$ cat src/rtl/pipeline_hazard_ctrl.sv
// Hazard/redirect controller for a 5-stage pipeline: load-use stall, branch/jump redirect,
// EX operand forwarding from shadow EX/MEM/WB destination slots, and a saturating stall counter.
module pipeline_hazard_ctrl #(
  parameter int REG_AW = 3,
  parameter int CNT_W  = 16
) (
  input  logic              clk,
  input  logic              reset,
  input  logic              id_valid,
  input  logic [REG_AW-1:0] id_rs1,
  input  logic              id_rs1_used,
  input  logic [REG_AW-1:0] id_rs2,
  input  logic              id_rs2_used,
  input  logic [REG_AW-1:0] id_rd,
  input  logic              id_reg_wr,
  input  logic              id_mem_rd,
  input  logic              id_jump,
  input  logic              ex_branch_taken,
  output logic              stall,
  output logic              kill_if,
  output logic              kill_id,
  output logic [1:0]        pc_src,
  output logic [1:0]        fwd_a,
  output logic [1:0]        fwd_b,
  output logic [CNT_W-1:0]  stall_cycles
);

  logic              ex_v_q,  ex_v_d,  ex_wr_q,  ex_wr_d,  ex_ld_q, ex_ld_d;
  logic              mem_v_q, mem_v_d, mem_wr_q, mem_wr_d, mem_ld_q, mem_ld_d;
  logic              wb_v_q,  wb_v_d,  wb_wr_q,  wb_wr_d,  wb_ld_q, wb_ld_d;
  logic [REG_AW-1:0] ex_rd_q, ex_rd_d, mem_rd_q, mem_rd_d, wb_rd_q, wb_rd_d;
  logic [CNT_W-1:0]  cnt_q, cnt_d;

  logic       ex_a, ex_b, mem_a, mem_b, wb_a, wb_b;
  logic       ld_use, stall_int, jump_go;
  logic [1:0] pc_src_int, fwd_a_int, fwd_b_int;

  function automatic logic slot_writes(input logic v, input logic wr,
                                       input logic [REG_AW-1:0] rd,
                                       input logic [REG_AW-1:0] r);
    return v && wr && (rd == r) && (r != '0);
  endfunction

  // A load still in EX yields 0: its data is not ready and the cycle is stalled anyway.
  function automatic logic [1:0] fwd_sel(input logic ex_m, input logic ex_ld,
                                         input logic mem_m, input logic wb_m);
    if (ex_m)       return ex_ld ? 2'd0 : 2'd1;
    else if (mem_m) return 2'd2;
    else if (wb_m)  return 2'd3;
    else            return 2'd0;
  endfunction

  always_comb begin
    ex_a  = id_rs1_used && slot_writes(ex_v_q,  ex_wr_q,  ex_rd_q,  id_rs1);
    ex_b  = id_rs2_used && slot_writes(ex_v_q,  ex_wr_q,  ex_rd_q,  id_rs2);
    mem_a = id_rs1_used && slot_writes(mem_v_q, mem_wr_q, mem_rd_q, id_rs1);
    mem_b = id_rs2_used && slot_writes(mem_v_q, mem_wr_q, mem_rd_q, id_rs2);
    wb_a  = id_rs1_used && slot_writes(wb_v_q,  wb_wr_q,  wb_rd_q,  id_rs1);
    wb_b  = id_rs2_used && slot_writes(wb_v_q,  wb_wr_q,  wb_rd_q,  id_rs2);

    ld_use    = id_valid && ex_ld_q && (ex_a || ex_b);
    stall_int = ld_use && !ex_branch_taken;
    jump_go   = !ex_branch_taken && !stall_int && id_jump && id_valid;

    if (ex_branch_taken) pc_src_int = 2'd2;
    else if (jump_go)    pc_src_int = 2'd1;
    else                 pc_src_int = 2'd0;

    fwd_a_int = fwd_sel(ex_a, ex_ld_q, mem_a, wb_a);
    fwd_b_int = fwd_sel(ex_b, ex_ld_q, mem_b, wb_b);

    // Outputs are forced quiet while reset is held, independent of the live ID/EX inputs.
    stall   = reset && stall_int;
    kill_if = reset && (ex_branch_taken || jump_go);
    kill_id = reset && ex_branch_taken;
    pc_src  = reset ? pc_src_int : 2'd0;
    fwd_a   = reset ? fwd_a_int  : 2'd0;
    fwd_b   = reset ? fwd_b_int  : 2'd0;
    stall_cycles = cnt_q;

    ex_v_d   = id_valid && !stall_int && !ex_branch_taken;
    ex_wr_d  = id_reg_wr;
    ex_ld_d  = id_mem_rd;
    ex_rd_d  = id_rd;
    mem_v_d  = ex_v_q;
    mem_wr_d = ex_wr_q;
    mem_ld_d = ex_ld_q;
    mem_rd_d = ex_rd_q;
    wb_v_d   = mem_v_q;
    wb_wr_d  = mem_wr_q;
    wb_ld_d  = mem_ld_q;
    wb_rd_d  = mem_rd_q;

    cnt_d = cnt_q;
    if (stall_int && (cnt_q != '1)) cnt_d = cnt_q + 1'b1;
  end

  always_ff @(posedge clk or negedge reset) begin
    if (!reset) begin
      ex_v_q   <= 1'b0;
      ex_wr_q  <= 1'b0;
      ex_ld_q  <= 1'b0;
      ex_rd_q  <= '0;
      mem_v_q  <= 1'b0;
      mem_wr_q <= 1'b0;
      mem_ld_q <= 1'b0;
      mem_rd_q <= '0;
      wb_v_q   <= 1'b0;
      wb_wr_q  <= 1'b0;
      wb_ld_q  <= 1'b0;
      wb_rd_q  <= '0;
      cnt_q    <= '0;
    end else begin
      ex_v_q   <= ex_v_d;
      ex_wr_q  <= ex_wr_d;
      ex_ld_q  <= ex_ld_d;
      ex_rd_q  <= ex_rd_d;
      mem_v_q  <= mem_v_d;
      mem_wr_q <= mem_wr_d;
      mem_ld_q <= mem_ld_d;
      mem_rd_q <= mem_rd_d;
      wb_v_q   <= wb_v_d;
      wb_wr_q  <= wb_wr_d;
      wb_ld_q  <= wb_ld_d;
      wb_rd_q  <= wb_rd_d;
      cnt_q    <= cnt_d;
    end
  end

endmodule

$ cat config.mk
export PLATFORM = asap7
export DESIGN_NAME = pipeline_hazard_ctrl
export DESIGN_NICKNAME = d
export VERILOG_FILES = /design/src/rtl/pipeline_hazard_ctrl.sv
export SDC_FILE = /design/constraint.sdc
export NUM_CORES = 1
export LEC_CHECK = 0
export ABC_AREA = 1
export BUFFER_PORTS_ARGS = -buffer_cell BUFx3_ASAP7_75t_R
export CELL_PAD_IN_SITES_DETAIL_PLACEMENT = 1
export CELL_PAD_IN_SITES_GLOBAL_PLACEMENT = 1
export CORE_MARGIN = 2.5
export CORE_UTILIZATION = 25
export CORNER = WC
export CTS_BUF_LIST = BUFx16f_ASAP7_75t_R
export CTS_CLUSTER_DIAMETER = 10
export DETAILED_ROUTE_END_ITERATION = 12
export GPL_TIMING_DRIVEN = 1
export HOLD_SLACK_MARGIN = 8.0
export PLACE_DENSITY_LB_ADDON = 0.12
export SETUP_SLACK_MARGIN = 10.0
export SYNTH_ARGS = -nofsm -noshare
export SYNTH_HDL_FRONTEND = slang
export SYNTH_SLANG_ARGS = --single-unit
$ cat constraint.sdc
# times in ps, capacitances in fF
create_clock -name clk -period 930 [get_ports clk]
set_clock_uncertainty 5 [all_clocks]
set_input_delay 139.5 -clock clk [delete_from_list [all_inputs] [get_ports clk]]
set_output_delay 139.5 -clock clk [all_outputs]
set_load 3 [all_outputs]
## After elaboration in Yosys (flattened, before gate mapping)

Cells that the tools add are included.

- Input bits: 18
- Bits in registers: 32

- $add $sub $neg: 1
- Reductions and logical operators: 39
- Eq/ne operators: 7
- Muxes and demuxes: 12

Operators with widths:

| cell | number |
|---|---|
| $logic_and 1x1->1 | 33 |
| $mux 2 | 10 |
| $eq 3x3->1 | 6 |
| $add 16x1->16 const B | 1 |
| $ne 16x16->1 const B | 1 |
| $reduce_bool 3->1 | 2 |
| $logic_not 1->1 | 2 |
| $logic_or 1x1->1 | 2 |
| $mux 1 | 2 |

## Depth between registers and ports, before layout

Gate-level depths: netlist of the first run.

- Depth after elaboration: 14
- Gate-level depth with buffers: 10
- Gate-level depth less buffers: 8

## Worst setup path before layout of the first run

Ideal clock, no wire load.

- Path type: input-to-output
- Start: input port id_rs2[2]
- End: output port stall
- Slack: 369.8 ps
- Arrival time: 415.7 ps
- Buffers on the path: 2
- Cell stages on the path: 9
- Data required time: 785.5 ps
- Path through: BUFx6f -> NAND2x1 -> NAND2x2 -> NOR2x2 -> INVx2 -> NOR2x2 -> OAI21x1 -> BUFx6f -> NOR2x1

- Longest elaborated chain between the ends: 8
- Elaborated cells between the ends (all ways): 9

Ends and longest elaborated chain:

| element | line | RTL |
|---|---|---|
| start: declaration | 12 | `input logic [REG_AW-1:0] id_rs2,` |
| $eq 3x3->1 | 41 | `return v && wr && (rd == r) && (r != '0);` |
| $logic_and 1x1->1 | 41 |  |
| $logic_and 1x1->1 * | 41 |  |
| $logic_and 1x1->1 * | 55 | `ex_b = id_rs2_used && slot_writes(ex_v_q, ex_wr_q, ex_rd_q, id_rs2);` |
| $logic_or 1x1->1 * | 61 | `ld_use = id_valid && ex_ld_q && (ex_a \|\| ex_b);` |
| $logic_and 1x1->1 * | 61 |  |
| $logic_and 1x1->1 * | 62 | `stall_int = ld_use && !ex_branch_taken;` |
| $logic_and 1x1->1 * | 73 | `stall = reset && stall_int;` |
| end: declaration | 19 | `output logic stall,` |

Every way passes the cells marked *; elsewhere a longest branch is shown, timed or not.

## Final worst setup path of the first run

- Start: register ex_wr_q
- End: output port pc_src[0]

- Longest elaborated chain between the ends: 14
- Elaborated cells between the ends (all ways): 17

Ends and longest elaborated chain:

| element | line | RTL |
|---|---|---|
| start: declaration | 28 | `logic ex_v_q, ex_v_d, ex_wr_q, ex_wr_d, ex_ld_q, ex_ld_d;` |
| start signal: assignment | 115 | `ex_wr_q <= ex_wr_d;` |
| $logic_and 1x1->1 * | 41 |  |
| $logic_and 1x1->1 (2 in series) | 41 |  |
| $logic_and 1x1->1 (on tied branches) | 54, 55 |  |
| $logic_or 1x1->1 * | 61 |  |
| $logic_and 1x1->1 * | 61 |  |
| $logic_and 1x1->1 * | 62 |  |
| $logic_not 1->1 * | 63 | `jump_go = !ex_branch_taken && !stall_int && id_jump && id_valid;` |
| $logic_and 1x1->1 * (3 in series) | 63 |  |
| $mux 1 * | 66 | `else if (jump_go) pc_src_int = 2'd1;` |
| $mux 2 * | 65 | `if (ex_branch_taken) pc_src_int = 2'd2;` |
| $mux 2 * | 76 | `pc_src = reset ? pc_src_int : 2'd0;` |
| end: declaration | 22 | `output logic [1:0] pc_src,` |

Marks and branches as above.

==> results.sh, run 1 <==
export IMPL_clk_latency_ps=56
export IMPL_drtAntennaViolNets=0
export IMPL_rsz0062_at_grt="false"
export IMPL_worstPathMaxFanout=16
export IMPL_netSwitchingPower_mw=0.0224
export IMPL_pin_count=43
export IMPL_syn_avg_cell_area_sq_um=0.143
export IMPL_area_growth_pct=25.9
export IMPL_powerDensity_mw_per_mm2=2010
export IMPL_grt_pass1_wl_um=1110
export IMPL_wl_m4_um=56
export IMPL_synthSimpleGateAreaFrac_pct=23.4
export IMPL_cts_setup_buffers=0
export IMPL_die_w_um=16.3
export IMPL_switching_share_pct=27.6
export IMPL_p_leak_nw=448
export IMPL_fin_crit_ps=657
export IMPL_critPathBufInv=3
export IMPL_finish_utilization_pct=32.4
export IMPL_avgViaCountPerCell=5.18
export IMPL_portBuffers=42
export IMPL_path_class="reg2out"
export IMPL_synth_compound_area_share_pct=14.5
export IMPL_cts_tree="done"
export IMPL_vias=1972
export IMPL_cp_start_kind="flop"
export IMPL_ys_ff_latch=32
export IMPL_placedCellCount=373
export IMPL_grt_pass1_vias=2034
export IMPL_clk_path_buf_depth=2
export IMPL_r2r_end="stall_cycles[7]"
export IMPL_cpMostUsedCell="NOR2x1"
export IMPL_hold_class="reg2reg"
export IMPL_drtPass1Iterations=4
export IMPL_p_comb_share_pct=15.5
export IMPL_dieArea_sq_um=267
export IMPL_drt_first_iter_violations=29
export IMPL_worstHoldStart="ex_wr_q"
export IMPL_clock_sinks=32
export IMPL_p_int_mw=0.0583
export IMPL_outcome="complete, no violations"
export IMPL_route_m3_wl_um=332
export IMPL_hold_buffers=0
export IMPL_dp_slack_ps=270
export IMPL_gp_congestion=0.484
export IMPL_critPathCaptureType="output port"
export IMPL_start_util_pct=25.7
export IMPL_grt_remaining_overflow=0
export IMPL_grt_usage_pct=3.40
export IMPL_path_cells="NOR2x1 > NAND2x1 > NOR2x1 > INVx1 > NOR2x1 > OAI21x1 > BUFx2 > NAND2x1 > NOR2x1 > BUFx3"
export IMPL_layout_drive_gt1_share_pct=35.1
export IMPL_worst_slack_ps=273
export IMPL_seqPwrFrac_pct=29.8
export IMPL_whs_endpoint="mem_wr_q"
export IMPL_grt_start_max_net_pins=36
export IMPL_synth_comb_area_leader="simple AND/OR/NAND/NOR gates"
export IMPL_drc_errors=0
export IMPL_wl_um=715
export IMPL_setup_viol_count_final=0
export IMPL_synth_xor_area_share_pct=14.5
export IMPL_cpPeakStageDelay_ps=96
export IMPL_row_count=41
export IMPL_final_nets=316
export IMPL_hold_viol_final=0
export IMPL_cp_slowest_cell="DFFASRHQNx1"
export IMPL_final_cells=381
export IMPL_ys_types=27
export IMPL_clock_power_share_pct=54.7
export IMPL_fmaxAchievable_mhz=1520
export IMPL_synthAdderAreaFrac_pct=0
export IMPL_period_share_pct=70.7
export IMPL_root_buffer="BUFx16f"
export IMPL_diodes=0
export IMPL_fin_setup_tns_ps=0
export IMPL_synth_cells=224
export IMPL_ir_worst_vdd_mv=1.08
export IMPL_slew_viol_final=0
export IMPL_ys_seq_area_share_pct=37.8
export IMPL_cts_made_buffers=5
export IMPL_m2_length_um=289
export IMPL_die_y_um=16.3
export IMPL_required_ps=786
export IMPL_r2r_cells=6
export IMPL_hpwl_um=570
export IMPL_netlist_area_sq_um=32.1
export IMPL_core_area_sq_um=125
export IMPL_timing_rr_start="ex_rd_q[2]"
export IMPL_cts_clk_slew_worst_paths_ps=14
export IMPL_drv_cap=0
export IMPL_h_tree_depth=2
export IMPL_reg2reg_slack_ps=451
export IMPL_worstMarginPinSlew_ps=242
export IMPL_post_cts_resized=0
export IMPL_min_path_cells=1
export IMPL_cp_arrival_ps=513
export IMPL_wire_per_inst_um=1.88
export IMPL_slew_headroom_pct=24.3
export IMPL_path_delay_family="simple AND/OR/NAND/NOR gates"
export IMPL_yosys_warnings=1
-- worst max path at each step --
stage / startpoint / to / slack (ps) / depth (start not counted)
3_3_place_gp: id_rs2[2] / kill_if / 274 / 11
6_report: ex_wr_q / pc_src[0] / 273 / 10
2_1_floorplan: id_rs2[2] / stall / 370 / 9
3_5_place_dp: id_rs2[2] / kill_if / 270 / 11
4_1_cts: ex_wr_q / pc_src[0] / 258 / 10
5_1_grt: ex_wr_q / pc_src[0] / 233 / 10
-- layout by cell type (no fill, tap or decap), types with 2 or more instances in the layout --
master,count
AND2x2,4
AND3x1,5
AND4x1,3
AO21x1,3
AOI21x1,6
BUFx16f,5
BUFx3,42
DFFASRHQNx1,32
INVx1,32
INVx2,13
INVx3,2
NAND2x1,19
NAND2x2,2
NAND3x1,5
NAND3x2,2
NOR2x1,23
NOR2x2,2
NOR3x1,2
OA21x2,2
OAI21x1,30
TIEHIx1,32
XNOR2x2,4
XOR2x2,24
-- flip-flops by register name, summed over array words and instances (netlist names) --
| signal | flops |
|---|---|
| ex_v_q | 1 |
| ex_rd_q | 3 |
| mem_rd_q | 3 |
| ex_ld_q | 1 |
| ex_wr_q | 1 |
| wb_rd_q | 3 |
| wb_wr_q | 1 |
| mem_v_q | 1 |
| mem_wr_q | 1 |
| stall_cycles | 16 |
| wb_v_q | 1 |
-- stage by stage --
stage                     hold WS (ps)  power (mW)  area, sq um
after floorplan                   70.5      0.0337         33.5
after global placement            74.1      0.0374         38.7
after detailed placement          75.2      0.0374         38.7
after CTS                         75.2      0.0824         40.4
after global routing              75.5      0.0847         40.4
final                             74.2      0.0812         40.4
-- cells in the mapped netlist --
library cell	n	area share, %
XOR2x2	24	12
NAND3x1	5	2.5
BUFx6f	6	2.7
OR3x1	1	0.27
OAI21x1	30	11
NAND3x2	2	1.8
INVx1	31	4.2
OR2x2	1	0.27
AND2x2	4	1.1
AO21x1	3	0.82
XNOR2x2	4	2.0
NOR2x2	2	0.91
NAND2x1	19	5.2
AND4x1	3	0.95
NOR2x1	23	6.3
BUFx2	1	0.23
DFFASRHQNx1	32	38
OA21x2	2	0.64
AND3x1	5	1.4
NAND2x2	2	0.91
TIEHIx1	1	0.14
NOR3x1	2	1.0
INVx3	1	0.23
AOI21x1	6	2.2
NOR3x2	1	0.91
XNOR2x1	1	0.54
INVx2	12	2.2
-- cell families (layout without fill, tap and decap cells) --
group	after synthesis	count (layout)
AND/OR/NAND/NOR	70	70
flip-flops	32	32
other	1	32
buffers and inverters	51	95
AO/OA/AOI/OAI	41	41
XOR/XNOR	29	29
-- routing by layer --
metal / up-vias / share of wire (%) / track usage (%)
M2: 1089 / 40 / 6.94
M7: - / 0 / 0
M6: 0 / 0 / 0
M3: 57 / 46 / 6.48
M4: 33 / 7.8 / 1.92
M1: 793 / - / -
M5: 0 / 5.2 / 1.33
-- power groups by stage --
stage	clock network, mW	logic, mW	registers (mW)
global placement	0	0.0128	0.0246
CTS	0.0453	0.0128	0.0243
detailed placement	0	0.0128	0.0246
finish	0.0444	0.0126	0.0242
global route	0.0468	0.0135	0.0243
floorplan	0	0.00930	0.0244
-- cell type report --
class	count	area, sq um
fill	729	84.5
multi-input combinational	140	16.9
sequential	32	12.1
timing repair buffer	43	3.75
tap	82	2.39
inverter	44	2.13
clock buffer	5	1.60
tie	32	1.40
clock inverter	3	0.175
Power figures use the tool's default switching activity.
==> run 2: changes to the inputs <==
Clock period 930 ps to 540 ps, I/O delays scaled along.
==> results.sh, run 2 (same netlist as run 1, synthesis figures left out) <==
export IMPL_worst_hold_slack_ps=20.2
export IMPL_drtPass1Iterations=2
export IMPL_wl_um=704
export IMPL_clock_sinks=32
export IMPL_gr_usage_m3_pct=6.68
export IMPL_cp_arrival_ps=415
export IMPL_die_w_um=16.3
export IMPL_hpwl_um=581
export IMPL_setup_viol_count_final=0
export IMPL_ir_worst_vdd_mv=1.45
export IMPL_pin_count=43
export IMPL_drt_first_iter_violations=18
export IMPL_grt_pass1_vias=2031
export IMPL_cts_tree="done"
export IMPL_mostFrequentLayoutCells="43 x BUFx3, 32 x DFFASRHQNx1, 32 x TIEHIx1"
export IMPL_mostFrequentLayoutCell="BUFx3"
export IMPL_grtUsagem4_pct=1.76
export IMPL_grtUsagem2_pct=6.32
export IMPL_cp_start_kind="flop"
export IMPL_grt_pass1_wl_um=1100
export IMPL_cp_slowest_cell="DFFASRHQNx1"
export IMPL_p_leak_nw=452
export IMPL_fin_setup_tns_ps=0
export IMPL_post_cts_resized=0
export IMPL_fin_crit_ps=501
export IMPL_slew_viol_final=0
export IMPL_slew_headroom_pct=26.6
export IMPL_diodes=0
export IMPL_cpMostUsedCell="NOR2x1"
export IMPL_cpPeakStageDelay_ps=95
export IMPL_r2r_cells=6
export IMPL_drc_errors=0
export IMPL_worstMarginPinSlew_ps=235
export IMPL_powerDensity_mw_per_mm2=3400
export IMPL_hold_viol_final=0
export IMPL_critPathCaptureType="output port"
export IMPL_required_ps=454
export IMPL_h_tree_depth=2
export IMPL_path_delay_family="simple AND/OR/NAND/NOR gates"
export IMPL_hold_buffers=0
export IMPL_path_cells="NOR2x1 > NAND2x1 > NOR2x1 > INVx1 > NOR2x1 > OAI21x1 > NAND2x1 > NOR2x1 > BUFx3"
export IMPL_rsz0062_at_grt="false"
export IMPL_largest_register_ffs=16
export IMPL_die_y_um=16.3
export IMPL_outcome="complete, no violations"
export IMPL_drv_cap=0
export IMPL_cts_clk_slew_worst_paths_ps=14
export IMPL_avgViaCountPerCell=5.23
export IMPL_wire_per_inst_um=1.84
export IMPL_cts_made_buffers=5
export IMPL_cts_setup_buffers=0
export IMPL_fillers=721
export IMPL_worstPathMaxFanout=3
export IMPL_drtAntennaViolNets=0
export IMPL_path_class="reg2out"
export IMPL_timing_rr_start="ex_rd_q[2]"
export IMPL_clk_path_buf_depth=2
export IMPL_critPathBufInv=2
export IMPL_top_usage_layer="M3"
export IMPL_reg2reg_slack_ps=67
export IMPL_area_growth_pct=26.2
export IMPL_gp_congestion=0.482
export IMPL_hold_class="in2async"
export IMPL_fmaxAchievable_mhz=2000
export IMPL_grt_remaining_overflow=0
export IMPL_layout_drive_gt1_share_pct=35.7
export IMPL_portBuffers=42
export IMPL_clk_latency_ps=55
export IMPL_core_area_sq_um=125
export IMPL_critPathLaunch="ex_v_q"
export IMPL_critical_path_cell_count=9
export IMPL_start_util_pct=25.7
export IMPL_crit_end="pc_src[0]"
export IMPL_r2r_end="stall_cycles[7]"
export IMPL_grt_usage_pct=3.33
export IMPL_dieArea_sq_um=267
export IMPL_vias=1996
export IMPL_root_buffer="BUFx16f"
export IMPL_final_nets=318
export IMPL_period_share_pct=92.7
export IMPL_row_count=41
export IMPL_grt_start_max_net_pins=27
==> run 2: cell count changes in the layout (fill, tap and decap cells not counted), sizes merged <==
cell	previous run	this run
BUF	48	50
INV	47	46
==> run 2: worst min path at each step <==
| stage | start | to | slack, ps | cells past startpoint |
|---|---|---|---|---|
| 5_1_grt | id_rd[0] | ex_rd_q[0] | 19 | 1 |
| 3_3_place_gp | mem_wr_q | wb_wr_q | 71 | 1 |
| 2_1_floorplan | reset | ex_ld_q | 48 | 0 |
| 4_1_cts | id_rd[0] | ex_rd_q[0] | 20 | 1 |
| 3_5_place_dp | mem_wr_q | wb_wr_q | 72 | 1 |
| 6_report | reset | wb_wr_q | 20 | 1 |
==> run 2: per-layer routing <==
metal  up-vias  wire length, um
M7           -                0
M6           0                0
M5           0               49
M4          34               52
M3          54              342
M2        1111              259
M1         797                -
==> run 2: final cells by class <==
type | instances | area (sq um) | area share [%]
Timing Repair Buffer | 45 | 3.91 | 9.64
Multi-Input combinational cell | 140 | 16.9 | 41.6
Sequential cell | 32 | 12.1 | 29.9
Inverter | 44 | 2.13 | 5.25
Tie cell | 32 | 1.40 | 3.45
Tap cell | 82 | 2.39 | 5.90
Clock inverter | 2 | 0.117 | 0.288
Clock buffer | 5 | 1.60 | 3.96
==> run 2: power by group <==
group	internal [mW]	switching, mW	leakage [nW]
Combinational	0.00986	0.0116	346
Sequential	0.0396	0.00190	69.3
Clock	0.0505	0.0237	36.8
==> run 2: metrics by stage <==
stage               util [%]  power [mW]  worst slack (ps)  instance area [sq um]  cells
detailed placement      31.1      0.0644              59.0                   38.8    375
global route            32.4       0.143              11.6                   40.5    382
floorplan                  -      0.0578              86.6                   33.5    255
global placement        31.1      0.0644              57.2                   38.8    375
finish                  32.4       0.138              39.2                   40.5    382
CTS                     32.4       0.140              31.5                   40.5    382
==> run 3: changes to the inputs <==
Settings changed: REMOVE_ABC_BUFFERS set to 1.
==> results.sh, run 3 (same netlist as run 1, synthesis figures left out) <==
export IMPL_top_usage_layer="M2"
export IMPL_largest_register_ffs=16
export IMPL_mostFrequentLayoutCell="BUFx3"
export IMPL_vias=2032
export IMPL_clk_latency_ps=55
export IMPL_drtAntennaViolNets=0
export IMPL_dieArea_sq_um=267
export IMPL_hpwl_um=581
export IMPL_power_mw=0.141
export IMPL_grtUsagem4_pct=1.79
export IMPL_worst_slack_ps=36.8
export IMPL_worstMarginPinSlew_ps=232
export IMPL_row_count=41
export IMPL_h_tree_depth=2
export IMPL_clk_path_buf_depth=2
export IMPL_worstHoldStart="id_rd[1]"
export IMPL_hold_viol_final=0
export IMPL_clock_power_share_pct=55.0
export IMPL_drv_cap=0
export IMPL_grt_pass1_wl_um=1090
export IMPL_ir_worst_vdd_mv=1.52
export IMPL_cp_start_kind="flop"
export IMPL_cts_setup_buffers=0
export IMPL_start_util_pct=25.7
export IMPL_area_growth_pct=26.9
export IMPL_diodes=0
export IMPL_r2r_cells=6
export IMPL_mostFrequentLayoutCells="42 x BUFx3, 32 x DFFASRHQNx1, 32 x TIEHIx1"
export IMPL_drtPass1Iterations=2
export IMPL_cts_tree="done"
export IMPL_pin_count=43
export IMPL_reg2reg_slack_ps=69
export IMPL_rsz0062_at_grt="false"
export IMPL_netSwitchingPower_mw=0.0395
export IMPL_min_path_cells=1
export IMPL_switching_share_pct=28.0
export IMPL_cts_clk_slew_worst_paths_ps=15
export IMPL_wire_per_inst_um=1.84
export IMPL_grt_pass1_vias=1992
export IMPL_post_cts_resized=0
export IMPL_fillers=721
export IMPL_layout_drive_gt1_share_pct=36.1
export IMPL_path_class="reg2out"
export IMPL_required_ps=454
export IMPL_p_comb_share_pct=15.6
export IMPL_grt_remaining_overflow=0
export IMPL_core_area_sq_um=125
export IMPL_fmaxAchievable_mhz=1990
export IMPL_gr_usage_m3_pct=6.45
export IMPL_die_w_um=16.3
export IMPL_outcome="complete, no violations"
export IMPL_grt_usage_pct=3.32
export IMPL_dp_slack_ps=60.8
export IMPL_whs_endpoint="ex_rd_q[1]"
export IMPL_hold_class="in2reg"
export IMPL_fin_setup_tns_ps=0
export IMPL_grt_start_max_net_pins=21
export IMPL_p_int_mw=0.101
export IMPL_root_buffer="BUFx16f"
export IMPL_cp_arrival_ps=417
export IMPL_p_leak_nw=457
export IMPL_seqPwrFrac_pct=29.4
export IMPL_timing_rr_start="ex_rd_q[2]"
export IMPL_die_y_um=16.3
export IMPL_final_nets=319
export IMPL_r2r_end="stall_cycles[3]"
export IMPL_powerDensity_mw_per_mm2=3460
export IMPL_cts_made_buffers=5
export IMPL_period_share_pct=93.2
export IMPL_portBuffers=42
export IMPL_avgViaCountPerCell=5.29
export IMPL_slew_headroom_pct=27.4
export IMPL_drc_errors=0
export IMPL_setup_viol_count_final=0
export IMPL_drt_first_iter_violations=18
export IMPL_slew_viol_final=0
export IMPL_wl_um=706
export IMPL_critPathCaptureType="output port"
export IMPL_fin_crit_ps=503
export IMPL_gp_congestion=0.509
export IMPL_clock_sinks=32
export IMPL_worstPathMaxFanout=3
export IMPL_grtUsagem2_pct=6.51
export IMPL_worst_hold_slack_ps=21.2
## run 3: worst max-delay path by stage
stage                     slack (ps)        from               to  cells after the start
after global routing              10      ex_v_q        pc_src[0]                      9
after global placement            61  ex_rd_q[2]  stall_cycles[3]                      6
after detailed placement          61  ex_rd_q[2]  stall_cycles[3]                      6
after CTS                         28      ex_v_q        pc_src[0]                      9
after floorplan                   25  ex_rd_q[2]        pc_src[0]                      8
final                             37      ex_v_q        pc_src[0]                      9
## run 3: worst max-delay path: stages, from the launching register on
cell         delay [ps]
DFFASRHQNx1          95
NOR2x1               41
NAND2x1              22
NOR2x1               26
INVx1                19
NOR2x1               31
OAI21x1              29
NAND2x1              38
NOR2x1               23
BUFx3                35
## run 3: cell type report
type                            instances  area, sq um  share of cell area (%)
Tap cell                               82         2.39                    5.87
Timing Repair Buffer                   46         4.01                    9.84
Clock inverter                          3        0.219                   0.537
Inverter                               44         2.13                    5.23
Multi-Input combinational cell        140         16.9                    41.4
Sequential cell                        32         12.1                    29.8
Clock buffer                            5         1.60                    3.94
Tie cell                               32         1.40                    3.44
## run 3: stage by stage
| stage | instance area [sq um] | util (%) | std cells |
|---|---|---|---|
| 6_report | 40.7 | 32.6 | 384 |
| 5_1_grt | 40.7 | 32.6 | 384 |
| 4_1_cts | 40.7 | 32.6 | 384 |
| 3_5_place_dp | 38.9 | 31.1 | 376 |
| 3_3_place_gp | 38.9 | 31.1 | 376 |
| 2_1_floorplan | 32.5 | - | 248 |
## run 3: timing repair
| action | in CTS | in global routing |
|---|---|---|
| hold endpoints to repair | 0 | 0 |
| hold buffers | 0 | 0 |
| setup endpoints to repair | 0 | 1 |
## run 3: per-layer routing
layer	part of all wire (%)	wire length [um]
M4	8.1	57
M2	38	267
M5	6.5	46
M3	47	335
M7	0	0
M6	0	0
## run 3: power groups by stage
| stage | logic [mW] | registers [mW] | clock network (mW) |
|---|---|---|---|
| finish | 0.0220 | 0.0414 | 0.0776 |
| global route | 0.0236 | 0.0416 | 0.0812 |
| detailed placement | 0.0224 | 0.0421 | 0 |
| global placement | 0.0224 | 0.0421 | 0 |
| CTS | 0.0224 | 0.0415 | 0.0794 |
| floorplan | 0.0145 | 0.0419 | 0 |
